<file path="src/rtl/spi_slave_stream.sv">
`timescale 1ns/1ps
// spi_slave_stream
//   SPI slave (all four CPOL/CPHA modes) bridging an MCU SPI link to
//   valid/ready word streams on the system clock. Multi-word bursts inside
//   one chip-select window, RX/TX FIFOs, sticky overrun/underrun flags.
//
// Ports
//   clk, rst                    system clock, synchronous active-high reset
//   spi_sclk/mosi/cs_n          asynchronous SPI pins (cs_n active low)
//   spi_miso                    registered serial out, 0 while idle
//   cpol, cpha                  SPI mode, captured at chip-select assertion
//   rx_data/rx_valid/rx_ready   RX FIFO head stream (pop on valid & ready)
//   tx_data/tx_valid/tx_ready   TX FIFO push stream (push on valid & ready)
//   rx_overrun, tx_underrun     sticky error flags, cleared by clear_flags
//   busy                        a transaction is in progress
module spi_slave_stream #(
    parameter int DATA_WIDTH = 32,
    parameter int FIFO_DEPTH = 4
) (
    input  logic                  clk,
    input  logic                  rst,
    input  logic                  spi_sclk,
    input  logic                  spi_mosi,
    input  logic                  spi_cs_n,
    output logic                  spi_miso,
    input  logic                  cpol,
    input  logic                  cpha,
    output logic [DATA_WIDTH-1:0] rx_data,
    output logic                  rx_valid,
    input  logic                  rx_ready,
    input  logic [DATA_WIDTH-1:0] tx_data,
    input  logic                  tx_valid,
    output logic                  tx_ready,
    output logic                  rx_overrun,
    output logic                  tx_underrun,
    input  logic                  clear_flags,
    output logic                  busy
);
    localparam int AW = $clog2(FIFO_DEPTH);
    localparam int BW = $clog2(DATA_WIDTH);
    localparam logic [BW-1:0] LAST_BIT = BW'(DATA_WIDTH - 1);
    localparam logic [AW:0]   DEPTH_C  = (AW + 1)'(FIFO_DEPTH);

    typedef enum logic {ST_IDLE, ST_XFER} state_e;

    // ---------------- pin synchronizers ----------------
    // Stage [1] is the synchronized value, stage [2] the history flop.
    // cs_n resets to "asserted" so that a CS already held low when reset is
    // released produces no falling edge and cannot start a transaction.
    logic [2:0] sclk_q, cs_q;
    logic [1:0] mosi_q;

    always_ff @(posedge clk) begin
        if (rst) begin
            sclk_q <= '0;
            cs_q   <= '0;
            mosi_q <= '0;
        end else begin
            sclk_q <= {sclk_q[1:0], spi_sclk};
            cs_q   <= {cs_q[1:0], spi_cs_n};
            mosi_q <= {mosi_q[0], spi_mosi};
        end
    end

    logic cs_fall, cs_rise;
    assign cs_fall = ~cs_q[1] &  cs_q[2];
    assign cs_rise =  cs_q[1] & ~cs_q[2];

    // ---------------- engine state ----------------
    state_e                state_q;
    logic                  cpol_q, cpha_q;
    logic [BW-1:0]         bit_cnt_q;
    logic                  load_pend_q;
    logic                  from_fifo_q;
    logic                  miso_q;
    logic [DATA_WIDTH-1:0] rx_shift_q, tx_shift_q;
    logic                  ovr_q, udr_q;

    // ---------------- FIFO state ----------------
    logic [DATA_WIDTH-1:0] rx_mem_q [FIFO_DEPTH];
    logic [DATA_WIDTH-1:0] tx_mem_q [FIFO_DEPTH];
    logic [AW-1:0]         rx_wp_q, rx_rp_q, tx_wp_q, tx_rp_q;
    logic [AW:0]           rx_cnt_q, tx_cnt_q;

    // ---------------- edge classification ----------------
    logic s_now, s_prev, lead_e, trail_e, in_xfer, sample_e, shift_e;
    logic first_bit, word_done;
    assign s_now    = sclk_q[1] ^ cpol_q;
    assign s_prev   = sclk_q[2] ^ cpol_q;
    assign lead_e   =  s_now & ~s_prev;
    assign trail_e  = ~s_now &  s_prev;
    // CS deassert takes priority over any SCLK edge seen in the same cycle.
    assign in_xfer  = (state_q == ST_XFER) && !cs_rise;
    assign sample_e = in_xfer && (cpha_q ? trail_e : lead_e);
    assign shift_e  = in_xfer && (cpha_q ? lead_e : trail_e);
    assign first_bit = (bit_cnt_q == '0);
    assign word_done = sample_e && (bit_cnt_q == LAST_BIT);

    logic [DATA_WIDTH-1:0] rx_word, tx_head, load_word;
    logic rx_full, tx_full, tx_empty;
    logic rx_push, rx_pop, tx_push, tx_pop;
    logic set_ovr, set_udr;

    assign rx_word   = {rx_shift_q[DATA_WIDTH-2:0], mosi_q[1]};
    assign rx_full   = (rx_cnt_q == DEPTH_C);
    assign tx_full   = (tx_cnt_q == DEPTH_C);
    assign tx_empty  = (tx_cnt_q == '0);
    assign tx_head   = tx_mem_q[tx_rp_q];
    // TX load only peeks; the entry is consumed when its first bit is sampled.
    assign load_word = tx_empty ? '0 : tx_head;

    assign rx_push = word_done && !rx_full;
    assign rx_pop  = rx_valid && rx_ready;
    assign tx_push = tx_valid && !tx_full;
    assign tx_pop  = sample_e && first_bit && from_fifo_q;
    assign set_ovr = word_done && rx_full;
    assign set_udr = sample_e && first_bit && !from_fifo_q;

    always_ff @(posedge clk) begin
        if (rst) begin
            state_q     <= ST_IDLE;
            cpol_q      <= 1'b0;
            cpha_q      <= 1'b0;
            bit_cnt_q   <= '0;
            load_pend_q <= 1'b0;
            from_fifo_q <= 1'b0;
            miso_q      <= 1'b0;
            rx_shift_q  <= '0;
            tx_shift_q  <= '0;
        end else begin
            case (state_q)
                ST_IDLE: begin
                    if (cs_fall) begin
                        state_q   <= ST_XFER;
                        cpol_q    <= cpol;
                        cpha_q    <= cpha;
                        bit_cnt_q <= '0;
                        // cpha=0 must present the MSB before the first edge;
                        // cpha=1 defers the load to the first leading edge.
                        if (!cpha) begin
                            tx_shift_q  <= load_word;
                            from_fifo_q <= !tx_empty;
                            miso_q      <= load_word[DATA_WIDTH-1];
                        end else begin
                            load_pend_q <= 1'b1;
                        end
                    end
                end
                ST_XFER: begin
                    if (cs_rise) begin
                        state_q     <= ST_IDLE;
                        bit_cnt_q   <= '0;
                        load_pend_q <= 1'b0;
                        miso_q      <= 1'b0;
                    end else if (sample_e) begin
                        rx_shift_q <= rx_word;
                        if (bit_cnt_q == LAST_BIT) begin
                            bit_cnt_q   <= '0;
                            load_pend_q <= 1'b1;
                        end else begin
                            bit_cnt_q <= bit_cnt_q + BW'(1);
                        end
                    end else if (shift_e) begin
                        if (load_pend_q) begin
                            tx_shift_q  <= load_word;
                            from_fifo_q <= !tx_empty;
                            miso_q      <= load_word[DATA_WIDTH-1];
                            load_pend_q <= 1'b0;
                        end else begin
                            tx_shift_q <= {tx_shift_q[DATA_WIDTH-2:0], 1'b0};
                            miso_q     <= tx_shift_q[DATA_WIDTH-2];
                        end
                    end
                end
                default: state_q <= ST_IDLE;
            endcase
        end
    end

    // A set event in the same cycle as clear_flags keeps the flag high.
    always_ff @(posedge clk) begin
        if (rst) begin
            ovr_q <= 1'b0;
            udr_q <= 1'b0;
        end else begin
            ovr_q <= set_ovr | (ovr_q & ~clear_flags);
            udr_q <= set_udr | (udr_q & ~clear_flags);
        end
    end

    // ---------------- FIFOs ----------------
    always_ff @(posedge clk) begin
        if (rst) begin
            for (int i = 0; i < FIFO_DEPTH; i++) begin
                rx_mem_q[i] <= '0;
                tx_mem_q[i] <= '0;
            end
            rx_wp_q  <= '0;
            rx_rp_q  <= '0;
            rx_cnt_q <= '0;
            tx_wp_q  <= '0;
            tx_rp_q  <= '0;
            tx_cnt_q <= '0;
        end else begin
            if (rx_push) begin
                rx_mem_q[rx_wp_q] <= rx_word;
                rx_wp_q           <= rx_wp_q + AW'(1);
            end
            if (rx_pop) rx_rp_q <= rx_rp_q + AW'(1);
            rx_cnt_q <= rx_cnt_q + (AW + 1)'(rx_push) - (AW + 1)'(rx_pop);

            if (tx_push) begin
                tx_mem_q[tx_wp_q] <= tx_data;
                tx_wp_q           <= tx_wp_q + AW'(1);
            end
            if (tx_pop) tx_rp_q <= tx_rp_q + AW'(1);
            tx_cnt_q <= tx_cnt_q + (AW + 1)'(tx_push) - (AW + 1)'(tx_pop);
        end
    end

    assign spi_miso    = miso_q;
    assign rx_data     = rx_mem_q[rx_rp_q];
    assign rx_valid    = (rx_cnt_q != '0);
    assign tx_ready    = !tx_full;
    assign rx_overrun  = ovr_q;
    assign tx_underrun = udr_q;
    assign busy        = (state_q == ST_XFER);

endmodule

</file>
<file path="config.mk">
export PLATFORM = asap7
export DESIGN_NAME = spi_slave_stream
export DESIGN_NICKNAME = d
export VERILOG_FILES = /design/src/rtl/spi_slave_stream.sv
export SDC_FILE = /design/constraint.sdc
export NUM_CORES = 1
export LEC_CHECK = 0
export ABC_AREA = 1
export BUFFER_PORTS_ARGS = -buffer_cell BUFx2_ASAP7_75t_R
export CAP_MARGIN = 20
export CELL_PAD_IN_SITES_DETAIL_PLACEMENT = 0
export CELL_PAD_IN_SITES_GLOBAL_PLACEMENT = 1
export CORE_ASPECT_RATIO = 0.8
export CORE_UTILIZATION = 35
export CORNER = TC
export CTS_CLUSTER_DIAMETER = 50
export DETAILED_ROUTE_END_ITERATION = 7
export PLACE_DENSITY = 0.72
export SLEW_MARGIN = 20
export SYNTH_ARGS = -nofsm -noshare
export SYNTH_HDL_FRONTEND = slang
export SYNTH_SLANG_ARGS = --single-unit
</file>
<file path="constraint.sdc">
# times in ps, capacitances in fF
create_clock -name clk -period 730 [get_ports clk]
set_input_delay 36.5 -clock clk [delete_from_list [all_inputs] [get_ports clk]]
set_output_delay 36.5 -clock clk [all_outputs]
set_load 10 [all_outputs]
</file>
<file path="asap7_excerpts/config.mk">
# Some lines of asap7/config.mk
# The design's config.mk overrides what is set with ?=.
export DONT_USE_CELLS          = *x1p*_ASAP7* *xp*_ASAP7*
export DONT_USE_CELLS          += SDF* ICG*
export IO_PLACER_H             ?= M4
export IO_PLACER_V             ?= M5
export PLACE_DENSITY ?= 0.60
export MIN_ROUTING_LAYER       ?= M2
export MIN_CLK_ROUTING_LAYER   ?= M4
export MAX_ROUTING_LAYER       ?= M7
</file>
<file path="asap7_excerpts/tech.lef">
# Some lines of asap7/lef/asap7_tech_1x_201209.lef
LAYER M1
  TYPE ROUTING ;
  DIRECTION VERTICAL ;
  PITCH 0.036 ;
  WIDTH 0.018 ;
END M1
LAYER M2
  TYPE ROUTING ;
  DIRECTION HORIZONTAL ;
  WIDTH 0.018 ;
  PITCH 0.045 0.036 ;
END M2
LAYER M3
  TYPE ROUTING ;
  DIRECTION VERTICAL ;
  PITCH 0.036 ;
  WIDTH 0.018 ;
END M3
LAYER M4
  TYPE ROUTING ;
  DIRECTION HORIZONTAL ;
  PITCH 0.048 ;
  WIDTH 0.024 ;
END M4
LAYER M5
  TYPE ROUTING ;
  DIRECTION VERTICAL ;
  PITCH 0.048 ;
  WIDTH 0.024 ;
END M5
LAYER M6
  TYPE ROUTING ;
  DIRECTION HORIZONTAL ;
  PITCH 0.064 ;
  WIDTH 0.032 ;
END M6
LAYER M7
  TYPE ROUTING ;
  DIRECTION VERTICAL ;
  PITCH 0.064 ;
  WIDTH 0.032 ;
  TYPE ROUTING ;
  DIRECTION VERTICAL ;
END M7
# Some lines of asap7/lef/asap7sc7p5t_28_R_1x_220121a.lef
SITE asap7sc7p5t
  CLASS CORE ;
  SIZE 0.054 BY 0.270 ;
END asap7sc7p5t
</file>
<file path="asap7_excerpts/setRC.tcl">
# Some lines of asap7/setRC.tcl
# Resistance in kohm and capacitance in fF, per um of wire. Final timing uses extracted values instead.
set_layer_rc -layer M2 -resistance 4.62311E-02 -capacitance 1.84542E-01
set_layer_rc -layer M3 -resistance 3.63251E-02 -capacitance 1.53955E-01
set_layer_rc -layer M4 -resistance 2.03083E-02 -capacitance 1.89434E-01
set_layer_rc -layer M5 -resistance 1.93005E-02 -capacitance 1.71593E-01
set_layer_rc -layer M6 -resistance 1.18619E-02 -capacitance 1.76146E-01
set_layer_rc -layer M7 -resistance 1.25311E-02 -capacitance 1.47030E-01
set_wire_rc -signal -resistance 3.23151E-02 -capacitance 1.73323E-01
set_wire_rc -clock -resistance 5.13971E-02 -capacitance 1.44549E-01
</file>
<file path="asap7_excerpts/cells.lib">
/* Parts of the Liberty data used for synthesis and timing (excerpt, values as in the source).
   Cells: for some kinds of gate, the type with the most instances after synthesis of the first run.
   It also covers part of the worst setup path after synthesis of the first run. Some of that path's
   arcs have their delay table, with only the index points near the path's slews and loads. Of an
   arc's conditions, only those that set its delay on the path are kept. All files have the units
   and conditions of the first. Other cells, attributes and tables are omitted. */
/* asap7/lib/NLDM/asap7sc7p5t_AO_RVT_TT_nldm_211120.lib.gz */
library (asap7sc7p5t_AO_RVT_TT_nldm_211120) {
  delay_model : table_lookup;
  capacitive_load_unit (1,ff);
  leakage_power_unit : "1pW";
  time_unit : "1ps";
  voltage_unit : "1V";
  nom_temperature : 25;
  nom_voltage : 0.7;
  operating_conditions (PVT_0P7V_25C) {
    process : 1;
    temperature : 25;
    voltage : 0.7;
  }
  lu_table_template (delay_template_7x7_x1) {
    variable_1 : input_net_transition;
    variable_2 : total_output_net_capacitance;
  }
  cell (AO21x1_ASAP7_75t_R) {
    area : 0.08748;
    leakage_power () {
      value : 121.333;
    }
    pin (Y) {
      direction : output;
      function : "(A1 * A2) + (B)";
      timing () {
        related_pin : "B";
        timing_sense : positive_unate;
        timing_type : combinational;
        when : "(!A1 * A2)";
        cell_rise (delay_template_7x7_x1) {
          index_1 ("10, 20");
          index_2 ("0.72, 1.44, 2.88");
          values ( \
            "15.5146, 18.6053, 24.4576", \
            "18.483, 21.5831, 27.4473" \
          );
        }
      }
    }
    pin (A1) {
      direction : input;
      capacitance : 0.556025;
    }
    pin (A2) {
      direction : input;
      capacitance : 0.57002;
    }
    pin (B) {
      direction : input;
      capacitance : 0.570737;
    }
  }
}
/* asap7/lib/NLDM/asap7sc7p5t_INVBUF_RVT_TT_nldm_220122.lib.gz */
library (asap7sc7p5t_INVBUF_RVT_TT_nldm_211120) {
  lu_table_template (delay_template_7x7_x1) {
    variable_1 : input_net_transition;
    variable_2 : total_output_net_capacitance;
  }
  cell (BUFx2_ASAP7_75t_R) {
    area : 0.0729;
    leakage_power () {
      value : 136.426;
    }
    pin (Y) {
      direction : output;
      function : "A";
    }
    pin (A) {
      direction : input;
      capacitance : 0.534279;
    }
  }
  cell (BUFx3_ASAP7_75t_R) {
    area : 0.08748;
    pin (Y) {
      direction : output;
      function : "A";
      timing () {
        related_pin : "A";
        timing_sense : positive_unate;
        timing_type : combinational;
        cell_fall (delay_template_7x7_x1) {
          index_1 ("10, 20");
          index_2 ("5.76, 11.52");
          values ( \
            "24.3236, 30.9962", \
            "27.9728, 34.4761" \
          );
        }
      }
    }
    pin (A) {
      direction : input;
      capacitance : 0.62959;
    }
  }
  cell (INVx1_ASAP7_75t_R) {
    area : 0.04374;
    leakage_power () {
      value : 51.1588;
    }
    pin (Y) {
      direction : output;
      function : "!A";
    }
    pin (A) {
      direction : input;
      capacitance : 0.619928;
    }
  }
}
/* asap7/lib/NLDM/asap7sc7p5t_OA_RVT_TT_nldm_211120.lib.gz */
library (asap7sc7p5t_OA_RVT_TT_nldm_211120) {
  lu_table_template (delay_template_7x7_x1) {
    variable_1 : input_net_transition;
    variable_2 : total_output_net_capacitance;
  }
  cell (OA21x2_ASAP7_75t_R) {
    area : 0.10206;
    pin (Y) {
      direction : output;
      function : "(A1 * B) + (A2 * B)";
      timing () {
        related_pin : "A1";
        timing_sense : positive_unate;
        timing_type : combinational;
        cell_rise (delay_template_7x7_x1) {
          index_1 ("10, 20, 40, 80");
          index_2 ("1.44, 2.88");
          values ( \
            "22.5516, 26.2269", \
            "25.8528, 29.4723", \
            "31.4207, 35.1185", \
            "39.0918, 42.889" \
          );
        }
      }
    }
    pin (A1) {
      direction : input;
      capacitance : 0.554684;
    }
    pin (A2) {
      direction : input;
      capacitance : 0.584891;
    }
    pin (B) {
      direction : input;
      capacitance : 0.572654;
    }
  }
}
/* asap7/lib/NLDM/asap7sc7p5t_SEQ_RVT_TT_nldm_220123.lib */
library (asap7sc7p5t_SEQ_RVT_TT_nldm_220123) {
  cell (DFFHQNx1_ASAP7_75t_R) {
    area : 0.2916;
    leakage_power () {
      value : 229.737;
    }
    pin (QN) {
      direction : output;
      function : "IQN";
    }
    pin (CLK) {
      direction : input;
      capacitance : 0.474736;
    }
    pin (D) {
      direction : input;
      capacitance : 0.558822;
    }
    ff (IQN,IQNN) {
      clocked_on : "CLK";
      next_state : "!D";
    }
  }
}
/* asap7/lib/NLDM/asap7sc7p5t_SIMPLE_RVT_TT_nldm_211120.lib.gz */
library (asap7sc7p5t_SIMPLE_RVT_TT_nldm_211120) {
  lu_table_template (delay_template_7x7_x1) {
    variable_1 : input_net_transition;
    variable_2 : total_output_net_capacitance;
  }
  cell (NAND2x1_ASAP7_75t_R) {
    area : 0.08748;
    leakage_power () {
      value : 91.2355;
    }
    pin (Y) {
      direction : output;
      function : "(!A) + (!B)";
      timing () {
        related_pin : "B";
        timing_sense : negative_unate;
        timing_type : combinational;
        cell_rise (delay_template_7x7_x1) {
          index_1 ("20, 40, 80");
          index_2 ("1.44, 2.88, 5.76");
          values ( \
            "16.7799, 22.6515, 34.1504", \
            "22.5123, 29.8862, 41.8162", \
            "30.6965, 40.686, 55.8825" \
          );
        }
      }
    }
    pin (A) {
      direction : input;
      capacitance : 0.990183;
    }
    pin (B) {
      direction : input;
      capacitance : 0.990331;
    }
  }
  cell (NOR2x1_ASAP7_75t_R) {
    area : 0.08748;
    pin (Y) {
      direction : output;
      function : "(!A * !B)";
      timing () {
        related_pin : "B";
        timing_sense : negative_unate;
        timing_type : combinational;
        cell_rise (delay_template_7x7_x1) {
          index_1 ("20, 40, 80");
          index_2 ("0.72, 1.44, 2.88");
          values ( \
            "12.2779, 15.8252, 21.623", \
            "15.6756, 20.4139, 27.8606", \
            "19.9003, 26.358, 36.3008" \
          );
        }
      }
    }
    pin (A) {
      direction : input;
      capacitance : 1.00136;
    }
    pin (B) {
      direction : input;
      capacitance : 1.01718;
    }
  }
  cell (OR3x2_ASAP7_75t_R) {
    area : 0.10206;
    pin (Y) {
      direction : output;
      function : "(A) + (B) + (C)";
      timing () {
        related_pin : "A";
        timing_sense : positive_unate;
        timing_type : combinational;
        cell_fall (delay_template_7x7_x1) {
          index_1 ("20, 40, 80");
          index_2 ("5.76, 11.52");
          values ( \
            "47.1283, 58.1856", \
            "53.2146, 64.2504", \
            "63.5344, 74.794" \
          );
        }
      }
    }
    pin (A) {
      direction : input;
      capacitance : 0.59146;
    }
    pin (B) {
      direction : input;
      capacitance : 0.551112;
    }
    pin (C) {
      direction : input;
      capacitance : 0.58047;
    }
  }
}
</file>
# After elaboration in Yosys (flattened, before gate mapping)
# Memories as Yosys holds them, arrays and structs flattened. A register that Yosys moved wholly into a read port is not among the register bits.
# Cells that the tools add are included.
# W data, S select, Z words.
[op_classes]
reduce_logical = 28
add_sub_neg = 9
n_eq_ne = 15
n_mux = 57
bitwise_logic = 17
[ops]
columns = ["cell", "n"]
rows = [
  ["$mux W31", 6],
  ["$mux W32", 3],
  ["$reduce_or A32 Y1", 2],
  ["$pmux W31 S2", 1],
  ["$mux W1", 32],
  ["$mux W5", 4],
  ["$mux W2", 6],
  ["$logic_and A1 B1 Y1", 11],
  ["$ne A2 B2 Y1 const B", 5],
  ["$pmux W5 S2", 1],
  ["$add A2 B1 Y2 const B", 4],
  ["$pmux W1 S2", 4],
  ["$reduce_and A4 Y1", 2],
  ["$not A1 Y1", 7],
  ["$add A3 B1 Y3", 2],
  ["$and A1 B1 Y1", 6],
  ["$eq A3 B3 Y1 const B", 2],
  ["$ne A3 B2 Y1 const B", 2],
  ["$reduce_and A6 Y1", 1],
  ["$sub A3 B1 Y3", 2],
  ["$add A5 B1 Y5 const B", 1],
  ["$eq A5 B5 Y1 const B", 1],
  ["$logic_not A1 Y1", 5],
  ["$logic_not A5 Y1", 1],
  ["other kinds (11)", 15],
]
[totals]
output_inout_bits = 38
ram_bits = 256
regBits = 97
elab_cells = 148
memories = 2
input_bits = 42
[mem_list]
columns = ["memory", "depth", "width", "read_ports", "rd_clocked_by_memory_dff", "wr", "line_no", "source"]
rows = [
  ["rx_mem_q", 4, 32, 1, 1, 4, "80", "logic [DATA_WIDTH-1:0] rx_mem_q [FIFO_DEPTH];"],
  ["tx_mem_q", 4, 32, 1, 1, 4, "81", "logic [DATA_WIDTH-1:0] tx_mem_q [FIFO_DEPTH];"],
]

# Longest topological paths before layout
# Gate-level depths: netlist of the first run.
[depth]
word_depth = 12
ltp_mapped = 11
ltp_nobuf = 9

# Least setup slack after synthesis of the first run
# No wires, ideal clock.
[synth_timing]
path_type = "register to register"
startpoint = "register tx_cnt_q[0]"
endpoint = "memory tx_mem_q[3][11]"
required_time_ps = 710.0
setup_slack_ps = 368.8
setup_ps = 20.0
stages_incl_launch_ff = 12
t_arrival_ps = 341.2
path_buffers = 2
period_less_slack_ps = 361.2
cell_sequence = "DFFHQNx1 > INVx1 > OR3x2 > NAND2x1 > INVx2 > NAND2x1 > OA21x2 > INVx1 > BUFx4f > BUFx3 > NOR2x1 > AO21x1"
[synth_rtl]
columns = ["element", "line_no", "source"]
rows = [
  ["from (decl)", "83", "logic [AW:0] rx_cnt_q, tx_cnt_q;"],
  ["from (signal assigned)", "217", "tx_cnt_q <= tx_cnt_q + (AW + 1)'(tx_push) - (AW + 1)'(tx_pop);"],
  ["to (decl)", "81", ""],
]

# The excerpt's cells in the synthesized netlist of the first run
[synth_cells_by_type]
columns = ["cell", "n", "total_area_um2"]
rows = [
  ["DFFHQNx1", 357, 104.101],
  ["AO21x1", 357, 31.230],
  ["INVx1", 294, 12.860],
  ["NAND2x1", 162, 14.172],
  ["BUFx2", 111, 8.092],
  ["OA21x2", 98, 10.002],
  ["NOR2x1", 90, 7.873],
  ["BUFx3", 9, 0.787],
  ["OR3x2", 1, 0.102],
  ["types not in the excerpt (27)", 462, 57.562],
  ["total", 1941, 246.781],
]

# Cell delays on the worst setup path before layout of the first run
# No wires, ideal clock.
[synth_path_start]
path_type = "register to register"
launch_clock_arrival_ps = 0.0
[synth_arcs]
columns = ["cell", "pins", "edges", "input_slew_ps", "load_fF", "cell_delay_ps"]
rows = [
  ["DFFHQNx1", "CLK -> QN", "rise -> rise", 0.0, 2.46, 55.6],
  ["INVx1", "A -> Y", "rise -> fall", 33.5, 2.36, 20.4],
  ["OR3x2", "A -> Y", "fall -> fall", 23.2, 10.99, 58.1],
  ["NAND2x1", "B -> Y", "fall -> rise", 46.2, 5.54, 43.0],
  ["INVx2", "A -> Y", "rise -> fall", 57.2, 3.24, 20.7],
  ["NAND2x1", "B -> Y", "fall -> rise", 23.3, 2.10, 20.5],
  ["OA21x2", "A1 -> Y", "rise -> rise", 26.5, 0.62, 25.6],
  ["INVx1", "A -> Y", "rise -> fall", 9.5, 1.54, 10.3],
  ["BUFx4f", "A -> Y", "fall -> fall", 12.7, 8.31, 25.6],
  ["BUFx3", "A -> Y", "fall -> fall", 18.5, 10.15, 32.4],
  ["NOR2x1", "B -> Y", "fall -> rise", 27.1, 0.56, 12.6],
  ["AO21x1", "B -> Y", "rise -> rise", 14.8, 0.56, 16.2],
]
[synth_path_end]
t_arrival_ps = 341.2
required_time_ps = 710.0
setup_slack_ps = 368.8

==> metrics.csv, run 1 <==
metric,value,unit
min_period,574,ps
grt_pass1_wl,8.04,mm
globalRoutem3Util,0.150,
m2_usage,0.193,
rr_worst_depth,6,
peakVddDrop,2290,µV
switchingPower,0.000431,W
async_reset_ff_frac,0,
holdWs,3.97,ps
core.rowCount,87,
synth_seq_cells,357,
cts_root_buf,BUFx8,
critical_path_class,reg -> reg,
grt_pass1_vias,15100,
cellPowerDensity,5100,mW/mm²
cts_tree,done,
reg2reg_slack,156,ps
critPathCaptureType,flop,
ys_types,36,
drc,0,
grt_max_degree,66,
ys_warn_count,1,
wl_m3,2.44,mm
swShare,0.313,
critical_path_arrival,651,ps
slew_violations,0,
seqPwrFrac,0.457,
reg2reg_from,busy,
synth_fp_nets,1985,
port_buffers,79,
die_w,31.7,µm
syn_area_per_cell,0.127,µm²
regToRegEndpoint,rx_mem_q[0][26],
clock_sinks,357,
start_util,0.354,
route.m4.wl,369,µm
core,696,µm²
clkPwrFrac,0.314,
synthCells,1941,
hold_viol,0,
synth_largest_area_cell,DFFHQNx1,
die-area,816,µm²
dp_hpwl,3.07,mm
cp_data_required_time,808,ps
gp_congestion,0.531,
holdBufCountCts,126,
wl_m2,2.28,mm
io_pins,80,
p_int,0.000946,W
max_freq,1740,MHz
rsz0062_at_grt,false,
die_h,25.8,µm
fin_crit_sh,0.786,
clock_latency,95,ps
cp-endpoint,rx_mem_q[0][26],
cp.depth,6,
cp.buffers_inverters,0,
busiest_layer,M2,
syn_area,247,µm²
drt_first_pass_iters,4,
synth_area_leaders,"DFFHQNx1, AO21x1, NAND2x1",
worst_slack,156,ps
grt_use_total,0.0759,
routedWlPerCell,2.25,µm
status,finished clean,
yosysTopAreaCellShare,0.422,
start_kind,flop,
post-cts-setup-buffer-count,0,
drive_gt1_frac,0.253,
tightest_slew,247,ps
cpPeakStageDelay,148,ps
leakagePower,250,nW
cts_buffers,21,
antenna_left,0,
antenna_cells,0,
path_delay_family,simple AND/OR/NAND/NOR gates,
setup.worst_path.start,busy,
num_vias,16300,
setup_viol,0,
setup_tns,0,ps
h-tree-depth,1,
crit_slowest_cell,NAND2x2,
wl,5.20,mm
synth_common_cells,"AO21x1, DFFHQNx1, INVx1, NAND2x1, BUFx2",
path_cells,"AO21x1, NOR3x2, NAND3x2, NOR2x2, NAND2x2, OAI21x1",
slew_headroom,0.230,
drv_cap,0,
cts_resized,0,
nets,2122,
hold_path_class,in -> reg,
grt_overflow,0,
clockBufferDepth,3,
dp_slack,173,ps
synth_flop_cell,DFFHQNx1,
grt_use_m4,0.0129,
viasPerCell,7.06,
drt_iter0_drc,254,
skew,10.4,ps
p_comb_frac,0.229,
crit_fanout,37,
syn2layout_area_growth,9.41,%
seq_area_frac_synth,0.422,
clk_pin_slew,18,ps
worst min-delay path by stage:
stage / from / to / depth (start not counted)
after floorplan: spi_cs_n / cs_q[0] / 1
after global routing: tx_data[19] / tx_mem_q[1][19] / 4
after detailed placement: cs_q[0] / cs_q[1] / 1
final: tx_data[19] / tx_mem_q[1][19] / 4
after CTS: tx_data[19] / tx_mem_q[3][19] / 4
after global placement: cs_q[0] / cs_q[1] / 1
layout by cell type (no fill, tap or decap), types with 4 or more instances in the layout:
| cell | instances |
|---|---|
| OR3x1 | 5 |
| OAI21x1 | 109 |
| AO21x1 | 357 |
| NAND3x1 | 40 |
| BUFx6f | 9 |
| BUFx2 | 209 |
| INVx2 | 5 |
| DFFHQNx1 | 355 |
| AND3x1 | 25 |
| NAND2x2 | 59 |
| AOI21x1 | 21 |
| AND2x2 | 72 |
| AO22x1 | 96 |
| INVx1 | 290 |
| OA21x2 | 98 |
| BUFx3 | 24 |
| NAND2x1 | 162 |
| BUFx16f | 18 |
| NOR2x1 | 90 |
| BUFx4f | 7 |
| XOR2x2 | 4 |
state kept, by name (all words and copies together) (netlist names), 3 cells and up, named ones only:
| register | flops |
|---|---|
| sclk_q | 3 |
| tx_cnt_q | 3 |
| rx_cnt_q | 3 |
| rx_shift_q | 31 |
| bit_cnt_q | 5 |
| rx_mem_q | 128 |
| cs_q | 3 |
| tx_shift_q | 31 |
| tx_mem_q | 128 |
power by group through the flow:
stage | Clock, W | Combinational [W] | Sequential, W
6_report | 0.000432 | 0.000316 | 0.000630
5_1_grt | 0.000455 | 0.000329 | 0.000630
4_1_cts | 0.000438 | 0.000317 | 0.000631
3_3_place_gp | 0 | 0.000304 | 0.000650
3_5_place_dp | 0 | 0.000305 | 0.000650
2_1_floorplan | 0 | 0.000259 | 0.000644
kinds of logic (layout without fill, tap and decap cells):
group / count (synthesis) / after routing / synth area share
AOI/OAI and AO/OA: 689 / 689 / 0.284
and+or+nand+nor: 463 / 463 / 0.193
buffers and inverters: 423 / 575 / 0.0942
DFF: 357 / 357 / 0.422
xor gates and xnor gates: 7 / 7 / 0.00467
adders and majority gates: 2 / 2 / 0.00165
worst reg2reg max path: cells and delay by family, from the launching register on:
kind	cells	stage delay, ps
AOI/OAI and AO/OA	2	90
DFF	1	83
and+or+nand+nor	4	385
metal layers:
layer,vias to the layer above,share of wire
M1,6553,-
M2,8999,0.44
M6,0,0
M4,94,0.071
M3,672,0.47
M7,-,0
M5,0,0.021
stage by stage:
stage | instances | cell area (µm²) | util | power (W)
final | 2311 | 270 | 0.388 | 0.00138
after global routing | 2311 | 270 | 0.388 | 0.00141
after CTS | 2304 | 269 | 0.387 | 0.00139
after detailed placement | 2140 | 252 | 0.361 | 0.000955
after global placement | 2136 | 251 | 0.361 | 0.000954
after floorplan | 1941 | 247 | - | 0.000902
cell type report:
| class | count | area, µm² |
|---|---|---|
| timing repair buffer | 242 | 18.8 |
| fill | 3341 | 426 |
| sequential | 357 | 104 |
| tap | 218 | 6.36 |
| clock buffer | 31 | 7.60 |
| clock inverter | 7 | 0.744 |
| multi-input combinational | 1161 | 119 |
| inverter | 295 | 13.0 |
(Power assumes the default switching activity.)
==> run 2, diff against run 1 <==
--- a/config.mk
+++ b/config.mk
@@ -5,7 +5,7 @@
 export SDC_FILE = /design/constraint.sdc
 export NUM_CORES = 1
 export LEC_CHECK = 0
-export ABC_AREA = 1
+export ABC_AREA = 0
 export BUFFER_PORTS_ARGS = -buffer_cell BUFx2_ASAP7_75t_R
 export CAP_MARGIN = 20
 export CELL_PAD_IN_SITES_DETAIL_PLACEMENT = 0
==> constraint.sdc (replaced) <==
# times in ps, capacitances in fF
create_clock -name clk -period 580 [get_ports clk]
set_input_delay 29 -clock clk [delete_from_list [all_inputs] [get_ports clk]]
set_output_delay 29 -clock clk [all_outputs]
set_load 10 [all_outputs]
==> run 2 against run 1 <==
- sequential share of layout area grew 1.2 points
- first-iteration DRC count up 64%
- synthesized area down 2.3%
- core utilization is 0.25 points lower
- sequential cell count unchanged
- design area decreased by 3.0%
==> metrics.csv, run 2 <==
metric,value,unit
status,finished clean,
critical_path_arrival,473,ps
final_common_cell,DFFHQNx1,
h-tree-depth,1,
syn_area,241,µm²
final_cell_mix,"DFFHQNx1, INVx1, BUFx2",
start_util,0.355,
grt_max_degree,152,
syn2layout_area_growth,8.59,%
drive_gt1_frac,0.284,
antenna_left,0,
clock_latency,92,ps
grt_overflow,0,
num_vias,16500,
drt_iter0_drc,417,
dp_slack,164,ps
routedWlPerCell,2.21,µm
cpPeakStageDelay,110,ps
grt_use_total,0.0727,
skew,10.0,ps
gp_congestion,0.544,
cp.buffers_inverters,3,
hold_viol,0,
synth_common_cells,"DFFHQNx1, INVx1, NAND2x1, OA211x2, BUFx2",
min_period,502,ps
cts_root_buf,BUFx8,
io_pins,80,
synth_fp_nets,1938,
peakVddDrop,2590,µV
synth_area_leaders,"DFFHQNx1, OA211x2, NAND2x1",
clock_sinks,357,
place_inst,2028,
synth.most_common_cell,DFFHQNx1,
slew_headroom,0.266,
final_area,262,µm²
dp_hpwl,2.82,mm
drv_cap,0,
max_freq,1990,MHz
fin_util,0.385,
grt_pass1_wl,7.67,mm
critical_path_class,reg -> out,
start_kind,flop,
core.rowCount,86,
crit_slowest_cell,INVx1,
crit_fanout,33,
setup_tns,0,ps
cts_buffers,20,
die_h,25.5,µm
hold_path_class,in -> reg,
seq_area_frac_synth,0.432,
synth_seq_cells,357,
cp_data_required_time,551,ps
die-area,798,µm²
slew_violations,0,
path_delay_family,buffers and inverters,
nets,2029,
yosysTopAreaCellShare,0.432,
core,680,µm²
fin_crit_sh,0.866,
setup_viol,0,
placed_area,242,µm²
leakagePower,252,nW
viasPerCell,7.43,
grt_pass1_vias,14900,
rsz0062_at_grt,false,
wl,4.90,mm
tightest_slew,235,ps
async_reset_ff_frac,0,
drt_first_pass_iters,4,
drc,0,
ys_types,33,
port_buffers,79,
path_cells,"BUFx3, INVx1, OA211x2, AO21x1, BUFx2",
syn_area_per_cell,0.127,µm²
ys_warn_count,1,
cts_tree,done,
synth_largest_area_cell,DFFHQNx1,
synthCells,1894,
clk_pin_slew,17,ps
die_w,31.3,µm
top_regs,"rx_mem_q (128), tx_mem_q (128)",
final_cell_count_no_fill,2215,
clockBufferDepth,3,
worst_slack,77.5,ps
critPathCaptureType,output pin,
antenna_cells,0,
cellPowerDensity,6290,mW/mm²
synth_flop_cell,DFFHQNx1,
-- run 2: worst min-delay path: stages --
cell	delay, ps
BUFx2	16
OA21x2	20
XNOR2x2	26
AND2x2	18
-- run 2: layout make-up --
class / instances / area (µm²)
inverters: 246 / 10.8
repair buffers: 259 / 20.3
multi-input cells: 1101 / 112
clock inverters: 6 / 0.773
fillers: 3181 / 418
clock buffers: 30 / 7.49
flip-flops and latches: 357 / 104
well taps: 216 / 6.30
-- run 2: power by group --
| group | switching, W | internal (W) |
|---|---|---|
| combinational | 0.000163 | 0.000122 |
| clock | 0.000261 | 0.000274 |
| sequential | 0.0000304 | 0.000795 |
| total | 0.000454 | 0.00119 |
-- run 2: final timing paths --
check	startpoint	to	slack [ps]	depth (start not counted)
max	flop	rx_data[30]	78	5
min	tx_valid	tx_wp_q[0]	5	4
max reg2reg	bit_cnt_q[0]	rx_mem_q[2][27]	153	7
min reg2reg	mosi_q[0]	mosi_q[1]	46	1
-- run 2: what timing repair did --
| item | CTS | global route |
|---|---|---|
| hold endpoints to repair | 145 | 2 |
| hold buffers | 148 | 2 |
| setup buffers | 0 | 0 |
| resized for setup | 0 | 0 |
-- run 2: metal layers --
layer / part of all wire / track usage / routed length [µm]
M2: 0.43 / 0.181 / 2130
M3: 0.49 / 0.150 / 2380
M4: 0.064 / 0.0122 / 312
M5: 0.017 / 0.00875 / 84
M6: 0 / 0 / 0
M7: 0 / 0 / 0
-- run 2: kinds of logic (layout without fill, tap and decap cells) --
group                      count (synthesis)  after routing  synth area share
buffers and inverters                    436            541             0.104
xor gates and xnor gates                  13             13           0.00871
DFF                                      357            357             0.432
AOI/OAI and AO/OA                        578            578             0.268
and+or+nand+nor                          508            508             0.186
adders and majority gates                  2              2           0.00169
-- run 2: per-stage QoR --
stage                     hold slack [ps]  power [W]
after global routing                 1.31    0.00169
final                                4.77    0.00165
after detailed placement             49.1    0.00112
after floorplan                      35.0    0.00108
after CTS                           0.264    0.00166
after global placement               48.9    0.00111
==> run 3, diff against run 2 <==
--- a/config.mk
+++ b/config.mk
@@ -5,17 +5,17 @@
 export SDC_FILE = /design/constraint.sdc
 export NUM_CORES = 1
 export LEC_CHECK = 0
-export ABC_AREA = 0
+export ABC_AREA = 1
 export BUFFER_PORTS_ARGS = -buffer_cell BUFx2_ASAP7_75t_R
 export CAP_MARGIN = 20
 export CELL_PAD_IN_SITES_DETAIL_PLACEMENT = 0
 export CELL_PAD_IN_SITES_GLOBAL_PLACEMENT = 1
 export CORE_ASPECT_RATIO = 0.8
-export CORE_UTILIZATION = 35
+export CORE_UTILIZATION = 50
 export CORNER = TC
 export CTS_CLUSTER_DIAMETER = 50
 export DETAILED_ROUTE_END_ITERATION = 7
-export PLACE_DENSITY = 0.72
+export PLACE_DENSITY = 0.92
 export SLEW_MARGIN = 20
 export SYNTH_ARGS = -nofsm -noshare
 export SYNTH_HDL_FRONTEND = slang
==> run 3 against run 2 <==
- critical path depth grew 2
- sequential power down 4.6%
- clock skew shrank 0.22 ps
==> metrics.csv, run 3 (synthesis gave the netlist of run 1 again) <==
metric,value,unit
die_w,26.8,µm
rr_worst_depth,7,
clock_sinks,357,
leakagePower,253,nW
die_h,21.9,µm
hold_viol,0,
clockBufferDepth,3,
setup.worst_path.start,busy,
critPathCaptureType,flop,
syn2layout_area_growth,9.12,%
viasPerCell,7.43,
io_pins,80,
rsz0062_at_grt,false,
holdWs,3.63,ps
peakVddDrop,2770,µV
seq_area,104,µm²
grt_pass1_wl,7.74,mm
drt_iter0_drc,287,
cts_resized,0,
start_util,0.505,
clock_latency,91,ps
max_freq,2180,MHz
post-cts-setup-buffer-count,0,
setup_viol,0,
slew_headroom,0.250,
regToRegEndpoint,rx_mem_q[0][25],
drive_gt1_frac,0.258,
fin_crit_sh,0.791,
top_regs,"rx_mem_q (128), tx_mem_q (128)",
antenna_cells,0,
gp_congestion,0.545,
h-tree-depth,1,
cp-endpoint,rx_mem_q[0][25],
setup_tns,0,ps
holdBufCountCts,146,
nets,2137,
die-area,587,µm²
grt_use_total,0.0982,
fill_cells,2360,
wl,4.84,mm
grt_overflow,0,
dp_hpwl,2.90,mm
skew,9.78,ps
reg2reg_from,busy,
grt_max_degree,68,
core,489,µm²
cellPowerDensity,6460,mW/mm²
drv_cap,0,
reg2reg_slack,121,ps
crit_fanout,29,
clk_pin_slew,16,ps
final_cell_count_no_fill,2251,
slew_violations,0,
grt_pass1_vias,15500,
tightest_slew,240,ps
critical_path_class,reg -> reg,
cp_data_required_time,655,ps
drc,0,
cts_root_buf,BUFx8,
final_common_cell,AO21x1,
routedWlPerCell,2.15,µm
num_vias,16700,
status,finished clean,
min_period,459,ps
drt_first_pass_iters,4,
core.rowCount,73,
cts_buffers,20,
cts_tree,done,
critical_path_arrival,534,ps
hold_path_class,in -> reg,
start_kind,flop,
final_cell_mix,"AO21x1, DFFHQNx1, INVx1",
place_inst,2067,
multi_input_area,119,µm²
antenna_left,0,
port_buffers,79,
==> run 3: changes by cell type in the layout (fill, tap and decap cells not counted), sizes merged, moves of 13 or more <==
cell / change
NOR2: +13
INV: +46
NAND2: +22
OAI22: -30
OA211: -192
AND2: +57
AO22: +64
NAND3: +39
AO32: -33
AO21: +220
AND3: -22
OA21: +59
AOI21: +14
OR3: -134
==> run 3: metal layers <==
| metal | vias up | routed length [µm] | global-route usage |
|---|---|---|---|
| M1 | 6580 | - | - |
| M2 | 9119 | 1940 | 0.248 |
| M5 | 0 | 101 | 0.0139 |
| M6 | 0 | 0 | 0 |
| M3 | 930 | 2290 | 0.198 |
| M7 | - | 0 | 0 |
| M4 | 88 | 511 | 0.0163 |
==> run 3: how the worst min path moves through the flow <==
stage,from,end,slack (ps),cells after the start
after floorplan,spi_cs_n,cs_q[0],36,1
after global placement,sclk_q[0],sclk_q[1],49,1
after detailed placement,sclk_q[0],sclk_q[1],49,1
after CTS,cpol,cpol_q,0.4,4
after global routing,cpol,cpol_q,1,4
final,cpol,cpol_q,4,4
==> run 3: through the flow <==
step | util | cell area (µm²) | setup slack (ps) | total power (W)
final | 0.551 | 269 | 121 | 0.00174
after global routing | 0.551 | 269 | 103 | 0.00178
after CTS | 0.549 | 268 | 84.7 | 0.00174
after detailed placement | 0.510 | 249 | 125 | 0.00120
after global placement | 0.510 | 249 | 131 | 0.00119
after floorplan | - | 247 | 219 | 0.00114
==> run 3: area by class of cell <==
type,instances,share of cell area
repair buffers,258,0.0749
multi-input cells,1161,0.443
well taps,146,0.0158
inverters,295,0.0482
clock inverters,2,0.00108
flip-flops and latches,357,0.387
clock buffers,32,0.0298
==> run 3: report_power, final <==
group          switching [W]  total (W)  internal [W]
sequential         0.0000178   0.000787      0.000769
combinational       0.000257   0.000408      0.000151
clock               0.000254   0.000545      0.000291
==> run 3: worst max-delay path, cell delays in order, from the launching register on <==
cell	delay, ps
DFFHQNx1	83
AO21x1	56
NOR3x2	36
NAND3x2	31
NOR2x2	17
BUFx3	62
NAND2x2	108
OAI21x1	23
